==> src/rtl/cnt_pkg.sv <==
// Shared constants for the generic event/timebase counter family.
package cnt_pkg;
   localparam int   CNT_WRAP = 0;
   localparam int   CNT_SAT  = 1;
   localparam logic CNT_UP   = 1'b1;
   localparam logic CNT_DN   = 1'b0;
endpackage

==> src/rtl/cnt_prescaler.sv <==
// Enable prescaler: emits one step every PRESCALE enabled cycles.
module cnt_prescaler
   import cnt_pkg::*;
#(
   parameter int PRESCALE = 1
) (
   input  logic clk,
   input  logic rst,
   input  logic en,
   input  logic sclr,
   output logic step
);

   generate
      if (PRESCALE == 1) begin : g_bypass
         logic unused_pins;
         assign unused_pins = &{1'b0, clk, rst, sclr};
         assign step        = en;
      end else begin : g_div
         localparam int PW = $clog2(PRESCALE);
         logic [PW-1:0] pcnt;
         logic          last;

         assign last = (pcnt == PW'(PRESCALE - 1));
         // A clear or load in the same cycle wins over the step.
         assign step = en & last & ~sclr;

         always_ff @(posedge clk or negedge rst) begin
            if (!rst)        pcnt <= '0;
            else if (sclr)   pcnt <= '0;
            else if (en)     pcnt <= last ? '0 : pcnt + PW'(1);
         end
      end
   endgenerate

endmodule

==> src/rtl/gen_counter.sv <==
// Parametrised up/down counter with load, wrap/saturate, prescaler and boundary flags.
module gen_counter
   import cnt_pkg::*;
#(
   parameter int WIDTH    = 4,
   parameter int MAX_VAL  = 2**WIDTH - 1,
   parameter int SATURATE = 0,
   parameter int PRESCALE = 1
) (
   input  logic             clk,
   input  logic             rst,
   input  logic             clr,
   input  logic             en,
   input  logic             up_dn,
   input  logic             load,
   input  logic [WIDTH-1:0] load_val,
   output logic [WIDTH-1:0] cnt_out,
   output logic             tc,
   output logic             wrap,
   output logic             ovf
);

   localparam logic [WIDTH-1:0] MAX = WIDTH'(MAX_VAL);

   logic             step;
   logic             boundary;
   logic [WIDTH-1:0] cnt_nxt;
   logic             wrap_nxt;
   logic             ovf_nxt;

   cnt_prescaler #(.PRESCALE(PRESCALE)) u_pre (
      .clk  (clk),
      .rst  (rst),
      .en   (en),
      .sclr (clr | load),
      .step (step)
   );

   assign boundary = (up_dn == CNT_UP) ? (cnt_out == MAX) : (cnt_out == '0);
   assign tc       = boundary;

   always_comb begin
      cnt_nxt  = cnt_out;
      wrap_nxt = 1'b0;
      ovf_nxt  = ovf;
      if (clr) begin
         cnt_nxt = '0;
         ovf_nxt = 1'b0;
      end else if (load) begin
         cnt_nxt = (load_val > MAX) ? MAX : load_val;
      end else if (step) begin
         if (boundary) begin
            wrap_nxt = 1'b1;
            ovf_nxt  = 1'b1;
            // Saturating mode leaves the count parked at the boundary.
            if (SATURATE == CNT_WRAP)
               cnt_nxt = (up_dn == CNT_UP) ? '0 : MAX;
         end else begin
            cnt_nxt = (up_dn == CNT_UP) ? cnt_out + WIDTH'(1) : cnt_out - WIDTH'(1);
         end
      end
   end

   always_ff @(posedge clk or negedge rst) begin
      if (!rst) begin
         cnt_out <= '0;
         wrap    <= 1'b0;
         ovf     <= 1'b0;
      end else begin
         cnt_out <= cnt_nxt;
         wrap    <= wrap_nxt;
         ovf     <= ovf_nxt;
      end
   end

endmodule

==> config.mk <==
export PLATFORM = asap7
export DESIGN_NAME = gen_counter
export DESIGN_NICKNAME = d
export VERILOG_FILES = /design/src/rtl/cnt_pkg.sv /design/src/rtl/cnt_prescaler.sv /design/src/rtl/gen_counter.sv
export SDC_FILE = /design/constraint.sdc
export NUM_CORES = 1
export LEC_CHECK = 0
export ABC_AREA = 1
export BUFFER_PORTS_ARGS = -buffer_cell BUFx2_ASAP7_75t_R
export CORE_MARGIN = 1
export CORE_UTILIZATION = 46
export CORNER = BC
export CTS_CLUSTER_DIAMETER = 8
export DETAILED_ROUTE_END_ITERATION = 10
export PLACE_DENSITY = 0.84
export SYNTH_ARGS = -nofsm -noshare
export SYNTH_HDL_FRONTEND = slang
export SYNTH_SLANG_ARGS = --single-unit
==> constraint.sdc <==
# times in ps, capacitances in fF
create_clock -name clk -period 170 [get_ports clk]
set_clock_uncertainty 20 [all_clocks]
set_input_delay 0 -clock clk [delete_from_list [all_inputs] [get_ports clk]]
set_output_delay 0 -clock clk [all_outputs]
set_load 1 [all_outputs]
==> results.cfg <==
[status]
status = finished with violations
violations = negative setup slack

[global_route]
grt_usage_pct = 7.96
grt_pass1_vias = 765
grt_pass1_wl_microns = 345
grt_max_degree = 7
grt.overflow.total = 0

[routing]
drtPass1Iterations = 2
routedWlPerCell_microns = 1.53
vias = 763
detail-route-antenna-nets = 0
drc = 0
first_iter_violations = 4
totalWireLength_microns = 222
via_per_inst = 5.26

[worst_setup_path]
reg2reg_slack_ps = -10
cp-startpoint = cnt_out[0]$_DFFE_PN0P_
startpoint_type = flip-flop
crit_required_ps = 164
setup.worst_path.class = flip-flop to flip-flop
path_max_fanout = 3
endpoint_kind = flip-flop
rr_startpoint = cnt_out[0]$_DFFE_PN0P_
endpoint = cnt_out[1]$_DFFE_PN0P_
cp.arrival_ps = 173
worstRegToRegCells = 5
r2r-end = cnt_out[1]$_DFFE_PN0P_

[floorplanning]
die_x_microns = 6.14
start_util_pct = 47.5
rows = 15
core_sq_um = 16.6
die-area_sq_um = 37.7
die_y_microns = 6.14
ios = 17

[synth]
syn_area_per_cell_sq_um = 0.134
synth_cell_types = 24
synth_flop_cell = DFFASRHQNx1
synth_async_sr_flop_share_pct = 100
ys_ff_latch = 6
yosys_warnings = 1
synthTopCellsByCount = AOI21x1 (6), DFFASRHQNx1 (6), NOR2x1 (6)
yosysSeqAreaShare_pct = 28.8
yosysTopAreaCellShare_pct = 28.8
synth_area_sq_um = 7.89
yosys-top-cells-area = DFFASRHQNx1 (29%), AOI21x1 (8.9%), OAI21x1 (7.4%), NOR2x1 (6.7%), XOR2x1 (4.4%)
synth_cells = 59
synth_area_leader_cell = DFFASRHQNx1

[timing]
finalMaxSlewViolations = 0
rsz0062_at_grt = true
fmax_mhz = 5570
min_period_over_period_pct = 106
fin_crit_ps = 180
hold_viol = 0
slew_headroom_pct = 87.1
tns_ps = -30.2
finalSetupViolCount = 4
worstMarginPinSlew_ps = 41.3
fin_ws_ps = -9.50

[place]
gp_congestion = 0.483
numPortBuffers = 16
dp_slack_ps = -2.31
place_hpwl_microns = 124
postPlaceCellArea_sq_um = 9.96

[clock_tree]
clock_latency_ps = 27
cts_buffer_depth = 2
cts_buffers = 3
cts_sinks = 6
cts_root_buffer = BUFx2
cts_max_level = 1
clk_pin_slew_ps = 10
cts_tree = built

[pwr]
powerDensity_nw_per_um2 = 15200
peakVddDrop_v = 0.00429
power_w = 0.000195
power_leakage_nw = 7.31

[final_layout]
finalInstanceArea_sq_um = 12.8
diodes = 0
drive_gt1_share_pct = 60.0
synthToLayoutAreaGrowth_pct = 62.3
nets = 128

[worst_hold_path]
hp-class = input pin to flip-flop

[flow_run]
drv_cap = 0
logic make-up (layout without fill, tap and decap cells):
kind of cell	after synthesis	after routing	synth area share, %
AOI/OAI and AO/OA	17	17	24.0
xor gates and xnor gates	2	2	4.44
adders and majority gates	1	1	2.59
buffers and inverters	14	65	16.3
DFF	6	6	28.8
other	1	6	0.555
and+or+nand+nor	18	18	23.3
flip-flops by register name (all words and copies together), names as in the netlist:
signal   count
cnt_out      4
ovf          1
wrap         1
layout make-up:
cell class,count,area [sq um]
fillers,72,3.82
inverters,10,0.656
multi-input cells,38,4.29
well taps,30,0.875
repair buffers,52,4.23
flip-flops and latches,6,2.27
clock buffers,3,0.219
tie cells,6,0.262
what timing repair did:
item / in CTS / in global routing
pin swaps: 0 / 8
gates cloned: 0 / 0
endpoints found under the setup margin: 2 / 4
endpoints found under the hold margin: 12 / 0
setup buffers: 5 / 1
resized for setup: 2 / 5
hold buffers: 25 / 0
layer usage:
metal  wire, microns  vias to the layer above  track usage, %  share of wire [%]
M2                66                      399            13.9                 30
M7                 0                        -               0                  0
M1                 -                      285               -                  -
M6                 0                        0               0                  0
M4                22                       13            2.72                9.9
M5                10                        0            3.64                4.5
M3               122                       66            18.3                 55
worst min path at each step:
stage               cells past startpoint                     end  start  slack (ps)
floorplan                               0  cnt_out[0]$_DFFE_PN0P_    rst         -37
global placement                        1          wrap$_DFF_PN0_    rst         -16
detailed placement                      1          wrap$_DFF_PN0_    rst         -16
CTS                                     5  cnt_out[1]$_DFFE_PN0P_     en         0.6
global route                            5  cnt_out[1]$_DFFE_PN0P_     en           1
finish                                  5  cnt_out[1]$_DFFE_PN0P_     en           2
stage by stage:
stage	hold slack, ps	utilization (%)	cells
global route	1.20	77.0	145
floorplan	-36.9	-	64
CTS	0.568	75.2	144
global placement	-16.0	59.9	111
finish	1.81	77.0	145
detailed placement	-16.1	59.9	111
worst max-delay path, cell delays in order, from the launching register on:
cell and delay (ps):
DFFASRHQNx1 55, INVx4 12, FAx1 38, NOR2x1 11
AO21x1 12, AO32x1 17
power breakdown:
part           switching (W)  leakage (nW)  internal, W
registers         0.00000563         0.638    0.0000408
logic              0.0000471          6.55    0.0000569
clock network      0.0000210         0.130    0.0000235
total              0.0000737          7.31     0.000121
layout by cell type (no fill, tap or decap), drive strengths merged, types with 3 or more instances in the layout:
cell	count
AO21	4
AOI21	6
INV	10
OAI21	5
AND2	5
DFFASRHQN	6
BUF	55
AND3	3
TIEHI	6
NOR2	7
(Power assumes the default switching activity.)
